`config.mk`:
```
export PLATFORM = ihp-sg13g2
export DESIGN_NAME = serial_frame_capture
export DESIGN_NICKNAME = d
export VERILOG_FILES = /design/src/rtl/serial_frame_capture.sv
export SDC_FILE = /design/constraint.sdc
export NUM_CORES = 1
export LEC_CHECK = 0
export ABC_AREA = 0
export ABC_CLOCK_PERIOD_IN_PS = 1500
export BUFFER_PORTS_ARGS = -buffer_cell sg13g2_buf_2
export CORE_AREA = 24 24 87 90
export CTS_BUF_LIST = sg13g2_buf_8
export CTS_CLUSTER_DIAMETER = 50
export DETAILED_ROUTE_END_ITERATION = 10
export DIE_AREA = 0 0 111 114
export GPL_ROUTABILITY_DRIVEN = 0
export HOLD_SLACK_MARGIN = 0.15
export SLEW_MARGIN = 5
export SYNTH_ARGS = -nofsm -noshare
export SYNTH_HDL_FRONTEND = slang
export SYNTH_SLANG_ARGS = --single-unit
```
`constraint.sdc`:
```
create_clock -name clk -period 1.5 [get_ports clk]
set_clock_uncertainty 0.2 [all_clocks]
set_input_delay 0.225 -clock clk [delete_from_list [all_inputs] [get_ports clk]]
set_output_delay 0.225 -clock clk [all_outputs]
set_load 0.01 [all_outputs]
```
`src/rtl/serial_frame_capture.sv`:
```
// Captures the DATA_W-bit payload that follows a pattern-detect pulse and holds it behind a valid/ack handshake.
// Optional trailing even-parity check is built when SERIAL_FRAME_PARITY_CHECK_EN is defined.
module serial_frame_capture #(
    parameter  int DATA_W = 4,
    localparam int CNT_W  = $clog2(DATA_W + 1)
) (
    input  logic              clk,
    input  logic              rst,
    input  logic              in,
    input  logic              start,
    input  logic              ack,
    output logic [DATA_W-1:0] data_out,
    output logic              valid,
    output logic              busy,
    output logic              overrun,
    output logic              par_err
);

`ifdef SERIAL_FRAME_PARITY_CHECK_EN
    typedef enum logic [1:0] {IDLE = 2'd0, SHIFT = 2'd1, PAR = 2'd2, DONE = 2'd3} state_t;
`else
    typedef enum logic [1:0] {IDLE = 2'd0, SHIFT = 2'd1, DONE = 2'd3} state_t;
`endif

    localparam logic [CNT_W-1:0] LAST_CNT = CNT_W'(DATA_W - 1);

    function automatic logic odd_parity(input logic [DATA_W-1:0] word);
        return ^word;
    endfunction

    state_t              state_q;
    logic [DATA_W-1:0]   shreg_q;
    logic [DATA_W-1:0]   shreg_d;
    logic [CNT_W-1:0]    count_q;
    logic [DATA_W-1:0]   data_q;
    logic                valid_q;
    logic                busy_q;
    logic                overrun_q;
    logic                last_s;

    // Next shift-register value and detection of the final payload sample
    always_comb begin
        shreg_d = DATA_W'({shreg_q, in});
        last_s  = (count_q == LAST_CNT);
    end

`ifdef SERIAL_FRAME_PARITY_CHECK_EN
    logic par_err_q;
    assign par_err = par_err_q;
`else
    assign par_err = 1'b0;
`endif

    // Frame capture FSM with all outputs registered
    always_ff @(posedge clk) begin
        if (rst) begin
            state_q   <= IDLE;
            shreg_q   <= '0;
            count_q   <= '0;
            data_q    <= '0;
            valid_q   <= 1'b0;
            busy_q    <= 1'b0;
            overrun_q <= 1'b0;
`ifdef SERIAL_FRAME_PARITY_CHECK_EN
            par_err_q <= 1'b0;
`endif
        end else begin
            case (state_q)
                // The start edge itself samples the MSB, so IDLE and SHIFT share the shift path.
                IDLE, SHIFT: begin
                    if ((state_q == SHIFT) || start) begin
                        shreg_q <= shreg_d;
                        count_q <= count_q + CNT_W'(1);
                        busy_q  <= 1'b1;
                        if (last_s) begin
`ifdef SERIAL_FRAME_PARITY_CHECK_EN
                            state_q <= PAR;
`else
                            state_q <= DONE;
                            data_q  <= shreg_d;
                            valid_q <= 1'b1;
`endif
                        end else begin
                            state_q <= SHIFT;
                        end
                    end else begin
                        state_q <= IDLE;
                    end
                end
`ifdef SERIAL_FRAME_PARITY_CHECK_EN
                PAR: begin
                    state_q   <= DONE;
                    data_q    <= shreg_q;
                    valid_q   <= 1'b1;
                    par_err_q <= odd_parity(shreg_q) ^ in;
                end
`endif
                DONE: begin
                    if (ack) begin
                        state_q   <= IDLE;
                        count_q   <= '0;
                        valid_q   <= 1'b0;
                        busy_q    <= 1'b0;
                        overrun_q <= 1'b0;
`ifdef SERIAL_FRAME_PARITY_CHECK_EN
                        par_err_q <= 1'b0;
`endif
                    end else if (start) begin
                        overrun_q <= 1'b1;
                    end else begin
                        state_q <= DONE;
                    end
                end
                default: begin
                    state_q <= IDLE;
                    count_q <= '0;
                    valid_q <= 1'b0;
                    busy_q  <= 1'b0;
                end
            endcase
        end
    end

    assign data_out = data_q;
    assign valid    = valid_q;
    assign busy     = busy_q;
    assign overrun  = overrun_q;

endmodule

```
==> results.toml, run 1 <==
[die]
n_tap_cell = 0
coreArea_um2 = 3800
placementRows = 16
die-area_um2 = 12700
start_util_pct = 34.6
pin_count = 13
die_y_um = 114
die_x_um = 111

[critical_path]
reg2reg_depth = 5
cp.arrival_ns = 1.24
crit_chain = "dlygate4sd3_1, buf_2, nor2_2, nor4_2, buf_2, nand2b_1, a21oi_1"
cp-start-kind = "primary input"
cp_max_fo = 8
crit_slowest_cell = "dlygate4sd3_1"
cpPeakStageDelay_ns = 0.34
cp_data_required_time_ns = 1.31
cpLargestDelayFamily = "buffers and inverters"
critPathKind = "in2reg"
crit_path_end_kind = "register"
crit_top_cell = "buf_2"
crit_buf_inv = 3
path_depth = 7

[global_routing]
grt_use_total_pct = 3.02
grt_pass1_wl_mm = 3.96
overflow = 0
grt_pass1_vias = 658
antenna_found_initial = 0
grt_max_degree = 9

[timing]
hold_viol_final = 0
holdWs_ns = 0.170
fin_crit_sh_pct = 95.2
drv_fanout = 0
drv_slew = 0
fmax_mhz = 700
fin_crit_ns = 1.43
finalSetupViolations = 0
worst_slew_pin_slew_ns = 0.172
slew_headroom_pct = 93.1

[detailed_routing]
dr.pass1.iters = 4
postRouteAntennaNets = 0
drt-initial-drc-count = 62
remaining_drc_errors = 0
routedWlPerCell_um = 19.5
vias = 697
post_drt_via_cell_ratio = 5.32
wirelength_mm = 2.56

[logic_synthesis]
synthTopCellsByCount = "dfrbpq_1, a21oi_1, nand2_1"
synth_seq_cells = 15
yosysMostFrequentCell = "dfrbpq_1"
syn-cell-area_um2 = 1320
yosysTopAreaCellShare_pct = 55.9
synth.distinct_cells = 21
ys.flop_type = "dfrbpq_1"
synth-seq-area-share_pct = 55.9
syn-instance-count = 79
ys_warn_count = 1
synth_area_leaders = "dfrbpq_1, a21oi_1, nand2_1"
yosysTopAreaCell = "dfrbpq_1"
avgSynthCellArea_um2 = 16.7

[power]
total_power_mw = 1.01
vdd_drop_max_uv = 2370
power.internal_mw = 0.852
pwr-share-seq_pct = 56.8
power_density_nw_per_um2 = 516
power_switching_mw = 0.154
clock_power_share_pct = 35.4
p_leak_nw = 128
pwr-share-comb_pct = 7.9
switching_share_pct = 15.3

[clock_network]
cts_tree = "done"
cts.clk_slew.worst_paths_ns = 0.02
cts_buffer_depth = 2
numCtsBuffers = 5
cts.sinks = 15
clockRootBuffer = "buf_8"
clock_latency_ns = 0.14
htree_num_levels = 2

[worst_hold_path]
hold_depth = 3
hold_class = "in2reg"

[finish]
final_nets = 137
antenna_cells = 0
fin_cells = 131
drive_gt1_share_pct = 16.8
syn2layout_area_growth_pct = 48.3

[outcome]
status = "completed"

[job]
maxCapViolCount = 0

[placed_design]
dp_hpwl_mm = 1.64
io_buffers = 11
dp_cells = 104
metal layers:
layer | wire (um) | GRT usage (%) | vias up
Metal5 | 0 | 0 | -
Metal4 | 65 | 0 | 0
Metal1 | - | - | 369
Metal3 | 960 | 3.98 | 23
Metal2 | 1530 | 8.75 | 305
kinds of logic (layout without fill, tap and decap cells):
family	count (synthesis)	in the layout	share of synthesized area [%]
flops	15	15	55.9
mux	1	1	1.52
simple gates	31	31	21.2
buf+inv	7	45	3.31
other cells	2	16	1.10
xor+xnor	1	1	1.10
compound gates	22	22	15.9
worst min-delay path: stages:
cell and delay, ns:
buf_2 0.08, nand3b_1 0.10, a21oi_1 0.06
sequential cells by signal (all words and copies together), names as in the netlist:
register,flops
busy,1
shreg_q,3
overrun,1
state_q,2
data_out,4
valid,1
count_q,3
repair_timing:
item,CTS,global route
setup endpoints to repair,0,5
endpoints found under the hold margin,15,0
setup buffers,0,4
hold buffers,17,0
resized for setup,0,2
through the flow:
stage	util [%]	TNS [ns]	instance area (um2)	setup WS (ns)
floorplan	-	0	1420	0.408
global placement	39.9	0	1520	0.307
detailed placement	39.9	0	1520	0.273
CTS	50.4	0	1920	0.0564
global route	51.3	-0.0214	1950	-0.0167
finish	51.3	0	1950	0.0714
layout make-up:
type	count	area, um2
clock buffers	5	118
fillers	217	1850
clock inverters	1	5.44
inverters	4	21.8
flip-flops and latches	15	735
multi-input cells	55	523
tie cells	16	116
repair buffers	35	432
power by group through the flow:
| stage | logic, mW | registers (mW) | clock network, mW |
|---|---|---|---|
| final | 0.0791 | 0.571 | 0.356 |
| after floorplan | 0.0358 | 0.574 | 0 |
| after CTS | 0.0739 | 0.570 | 0.364 |
| after global routing | 0.0872 | 0.572 | 0.385 |
| after detailed placement | 0.0514 | 0.576 | 0 |
| after global placement | 0.0503 | 0.576 | 0 |
placed cells by master (no fill, tap or decap), types with 2 or more instances in the layout:
cell and n:
nand2_1 10, a22oi_1 3, tiehi 15, nand2b_1 6, o21ai_1 6, nand3_1 2, inv_1 5, dfrbpq_1 15
dlygate4sd3_1 17, buf_2 13, buf_1 5, buf_8 5, nor2_1 6, nand3b_1 2, a21oi_1 12
worst paths after layout:
check	start	end	slack, ns
worst max-delay path	start	data_out[1]	0.07
worst min-delay path	ack	state_q[1]	0.17
worst max register to register	state_q[1]	overrun	0.10
worst min register to register	count_q[2]	valid	0.19
No activity file was read; power rests on OpenSTA's default activity.
==> run 2: changes to the inputs <==
--- a/config.mk
+++ b/config.mk
@@ -10,3 +10,4 @@
 export BUFFER_PORTS_ARGS = -buffer_cell sg13g2_buf_2
-export CORE_AREA = 24 24 87 90
+export CORE_MARGIN = 24
+export CORE_UTILIZATION = 32
 export CTS_BUF_LIST = sg13g2_buf_8
@@ -14,5 +15,5 @@
 export DETAILED_ROUTE_END_ITERATION = 10
-export DIE_AREA = 0 0 111 114
 export GPL_ROUTABILITY_DRIVEN = 0
 export HOLD_SLACK_MARGIN = 0.15
+export SKIP_LAST_GASP = 1
 export SLEW_MARGIN = 5
--- a/constraint.sdc
+++ b/constraint.sdc
@@ -4,2 +4,2 @@
 set_output_delay 0.225 -clock clk [all_outputs]
-set_load 0.01 [all_outputs]
+set_load 0.02 [all_outputs]
==> results.toml, run 2 (synthesis results as in run 1) <==
[outcome]
status = "completed"

[critical_path]
cp.arrival_ns = 1.24
r2r_start = "state_q[1]"
rrSetupSlack_ns = 0.09
cpLargestDelayFamily = "buffers and inverters"
crit_start = "rst"
cp_data_required_time_ns = 1.31
crit_path_end_kind = "register"
path_depth = 5
reg2reg_depth = 5
crit_slowest_cell = "dlygate4sd3_1"
crit_buf_inv = 3
cp-start-kind = "primary input"
critPathKind = "in2reg"
cp_max_fo = 6
crit_chain = "dlygate4sd3_1, buf_2, a21oi_1, nor2b_1, dlygate4sd3_1"
crit_top_cell = "dlygate4sd3_1"
cpPeakStageDelay_ns = 0.38
r2r-end = "overrun"
endpoint = "overrun"

[clock_network]
clock_latency_ns = 0.14
cts.clk_slew.worst_paths_ns = 0.02
ctsHoldBuffers = 16
htree_num_levels = 2
cts.sinks = 15
cts-resized-gates = 0
numCtsBuffers = 5
clockRootBuffer = "buf_8"
cts_tree = "done"
cts_buffer_depth = 2
cts_setup_buffers = 0

[finish]
final_cell_mix = "dlygate4sd3_1, dfrbpq_1, tiehi"
syn2layout_area_growth_pct = 45.1
drive_gt1_share_pct = 15.7
antenna_cells = 0
layout_commonest_cell = "dlygate4sd3_1"
largest_reg_flops = 4
final_nets = 133

[detailed_routing]
post_drt_via_cell_ratio = 5.17
dr.pass1.iters = 2
wirelength_mm = 2.36
remaining_drc_errors = 0
drt-initial-drc-count = 58
postRouteAntennaNets = 0
vias = 656
wl_metal2_mm = 1.44
routedWlPerCell_um = 18.6
routed-wl-metal3_um = 877
wl_metal4_um = 45

[timing]
finalSetupViolations = 0
rsz0062_at_grt = "no"
fin_crit_sh_pct = 95.2
fin_setup_tns_ns = 0
fmax_mhz = 700
drv_fanout = 0
slew_headroom_pct = 88.7
hold_viol_final = 0
post-route-worst-setup-slack_ns = 0.0722
worst_slew_pin_slew_ns = 0.283
fin_crit_ns = 1.43
drv_slew = 0

[power]
vdd_drop_max_uv = 2750
power_density_nw_per_um2 = 526
p_leak_nw = 136

[die]
die_x_um = 112
n_tap_cell = 0
start_util_pct = 34.1
coreArea_um2 = 3860
die-area_um2 = 12600
placementRows = 16
die_y_um = 112
pin_count = 13

[placed_design]
dp_hpwl_mm = 1.65
io_buffers = 11
place_ws_ns = 0.219

[global_routing]
grt_pass1_wl_mm = 3.83
grt_max_degree = 9
grt_use_total_pct = 2.90
overflow = 0
grt_pass1_vias = 668
antenna_found_initial = 0

[job]
maxCapViolCount = 0

[worst_hold_path]
hold_class = "in2reg"
-- run 2: area by class of cell --
cell class | count | area [um2]
clock buffer | 5 | 118
clock inverter | 1 | 5.44
fill | 220 | 1950
inverter | 4 | 21.8
multi-input combinational | 55 | 523
sequential | 15 | 735
tie | 16 | 116
timing repair buffer | 31 | 390
-- run 2: metrics by stage --
step	cells	util, %	area, um2	power (mW)	hold slack (ns)
after global placement	105	39.5	1520	0.629	0.0749
final	127	49.4	1910	1.00	0.166
after detailed placement	105	39.5	1520	0.630	0.0764
after floorplan	93	-	1420	0.612	0.0743
after CTS	127	49.4	1910	1.01	0.161
after global routing	127	49.4	1910	1.04	0.193
-- run 2: worst register-to-register path, stage by stage (launching register included) --
cell	delay (ns)
dfrbpq_1	0.26
buf_1	0.18
and2_1	0.13
a21oi_1	0.06
nor2b_1	0.07
dlygate4sd3_1	0.38
-- run 2: worst min-delay path by stage --
stage,start,to,cells past startpoint
2_1_floorplan,shreg_q[2],data_out[3],2
3_3_place_gp,overrun,overrun,2
3_5_place_dp,overrun,overrun,2
4_1_cts,ack,state_q[0],4
5_1_grt,ack,state_q[1],3
6_report,ack,state_q[0],4
-- run 2: metal layers --
layer | vias up | GRT usage (%) | part of all wire [%]
Metal4 | 0 | 0 | 1.9
Metal1 | 359 | - | -
Metal5 | - | 0 | 0
Metal2 | 287 | 7.94 | 61
Metal3 | 10 | 4.15 | 37
-- run 2: report_power, final --
part	switching (mW)	internal, mW	total, mW
clock network	0.112	0.246	0.359
registers	0.00785	0.562	0.570
logic	0.0345	0.0399	0.0745
==> run 3: changes to the inputs <==
BUFFER_PORTS_ARGS = -buffer_cell sg13g2_buf_4   (was -buffer_cell sg13g2_buf_2)
==> results.toml, run 3 (synthesis results as in run 1) <==
[outcome]
status = "completed"

[clock_network]
cts_buffer_depth = 2
clockRootBuffer = "buf_8"
numCtsBuffers = 5
htree_num_levels = 2
cts_tree = "done"
clock_latency_ns = 0.14
cts_setup_buffers = 0
cts.sinks = 15
cts.clk_slew.worst_paths_ns = 0.02
cts-resized-gates = 0

[die]
placementRows = 16
die_x_um = 112
die_y_um = 112
start_util_pct = 34.1
n_tap_cell = 0
pin_count = 13
die-area_um2 = 12600
coreArea_um2 = 3860

[detailed_routing]
wl_metal4_um = 21
post_drt_via_cell_ratio = 4.95
routedWlPerCell_um = 17.6
dr.pass1.iters = 4
drt-initial-drc-count = 45
postRouteAntennaNets = 0
vias = 643
wirelength_mm = 2.29
wl_metal2_mm = 1.40
routed-wl-metal3_um = 866
remaining_drc_errors = 0

[critical_path]
cp_max_fo = 7
crit_top_cell = "dlygate4sd3_1"
cp.arrival_ns = 1.22
crit_path_end_kind = "register"
cp-start-kind = "primary input"
crit_chain = "dlygate4sd3_1, buf_4, a21oi_1, nor2b_1, dlygate4sd3_1"
cpPeakStageDelay_ns = 0.37
critPathKind = "in2reg"
cp_data_required_time_ns = 1.32
crit_slowest_cell = "dlygate4sd3_1"

[placed_design]
dp_hpwl_mm = 1.66
dp_cells = 105
place_area_um2 = 1590
io_buffers = 11

[finish]
final_nets = 136
layout_commonest_cell = "dlygate4sd3_1"
finalCoreUtilization_pct = 52.3
postLayoutCellArea_um2 = 2020
largest_reg_flops = 4
syn2layout_area_growth_pct = 53.5
final_cell_mix = "dlygate4sd3_1, dfrbpq_1, tiehi"
antenna_cells = 0
drive_gt1_share_pct = 16.2
fin_cells = 130

[power]
p_leak_nw = 129
total_power_mw = 1.01
vdd_drop_max_uv = 3550
power_density_nw_per_um2 = 500

[timing]
worst_slew_pin_slew_ns = 0.284
hold_viol_final = 0
rsz0062_at_grt = "no"
drv_fanout = 0
drv_slew = 0
fin_crit_sh_pct = 93.3
finalSetupViolations = 0
fin_setup_tns_ns = 0
slew_headroom_pct = 88.7
fmax_mhz = 715
fin_crit_ns = 1.40

[global_routing]
grt_pass1_wl_mm = 3.75
antenna_found_initial = 0
overflow = 0
grt_use_total_pct = 2.73
grt_pass1_vias = 666
grt_max_degree = 9

[worst_hold_path]
hold_class = "in2reg"

[job]
maxCapViolCount = 0
## run 3: changes by cell type in the layout (fill, tap and decap cells not counted)
cell	before	now
dlygate4sd3_1	16	19
buf_4	0	11
buf_1	4	3
buf_2	11	1
## run 3: final timing paths
| kind | slack [ns] | end | from | cells past startpoint |
|---|---|---|---|---|
| worst max-delay path | 0.10 | overrun | rst | 5 |
| worst min-delay path | 0.16 | state_q[1] | ack | 3 |
| worst max register to register | 0.12 | shreg_q[1] | shreg_q[0] | 4 |
| worst min register to register | 0.19 | count_q[0] | state_q[0] | 2 |
## run 3: critical path, delay by kind of cell
family,cells,cell delay (ns)
AND/OR/NAND/NOR,1,0.10
buffers and inverters,3,0.82
AO/OA/AOI/OAI,1,0.06
## run 3: per-layer routing
layer / global-route usage, % / vias up / share of wire (%)
Metal4: 0 / 0 / 0.92
Metal1: - / 367 / -
Metal2: 7.48 / 269 / 61
Metal3: 3.89 / 7 / 38
Metal5: 0 / - / 0
## run 3: what timing repair did
| action | in CTS | in global routing |
|---|---|---|
| endpoints found under the setup margin | 0 | 0 |
| hold endpoints to repair | 14 | 0 |
| hold buffers | 19 | 0 |
## run 3: where the power goes
part	internal (mW)	total (mW)	switching, mW
combinational	0.0476	0.0817	0.0341
sequential	0.562	0.571	0.00890
clock	0.246	0.357	0.110
total	0.856	1.01	0.153
## run 3: area by class of cell
type / instances / area [um2]
clock buffers: 5 / 118
clock inverters: 1 / 5.44
fillers: 220 / 1840
inverters: 4 / 21.8
multi-input cells: 55 / 523
flip-flops and latches: 15 / 735
tie cells: 16 / 116
repair buffers: 34 / 501
## run 3: stage by stage
step,worst slack [ns],hold WS (ns)
after floorplan,0.407,0.0743
after global placement,0.276,0.0785
after detailed placement,0.255,0.0862
after CTS,0.102,0.161
after global routing,0.0224,0.174
final,0.101,0.163
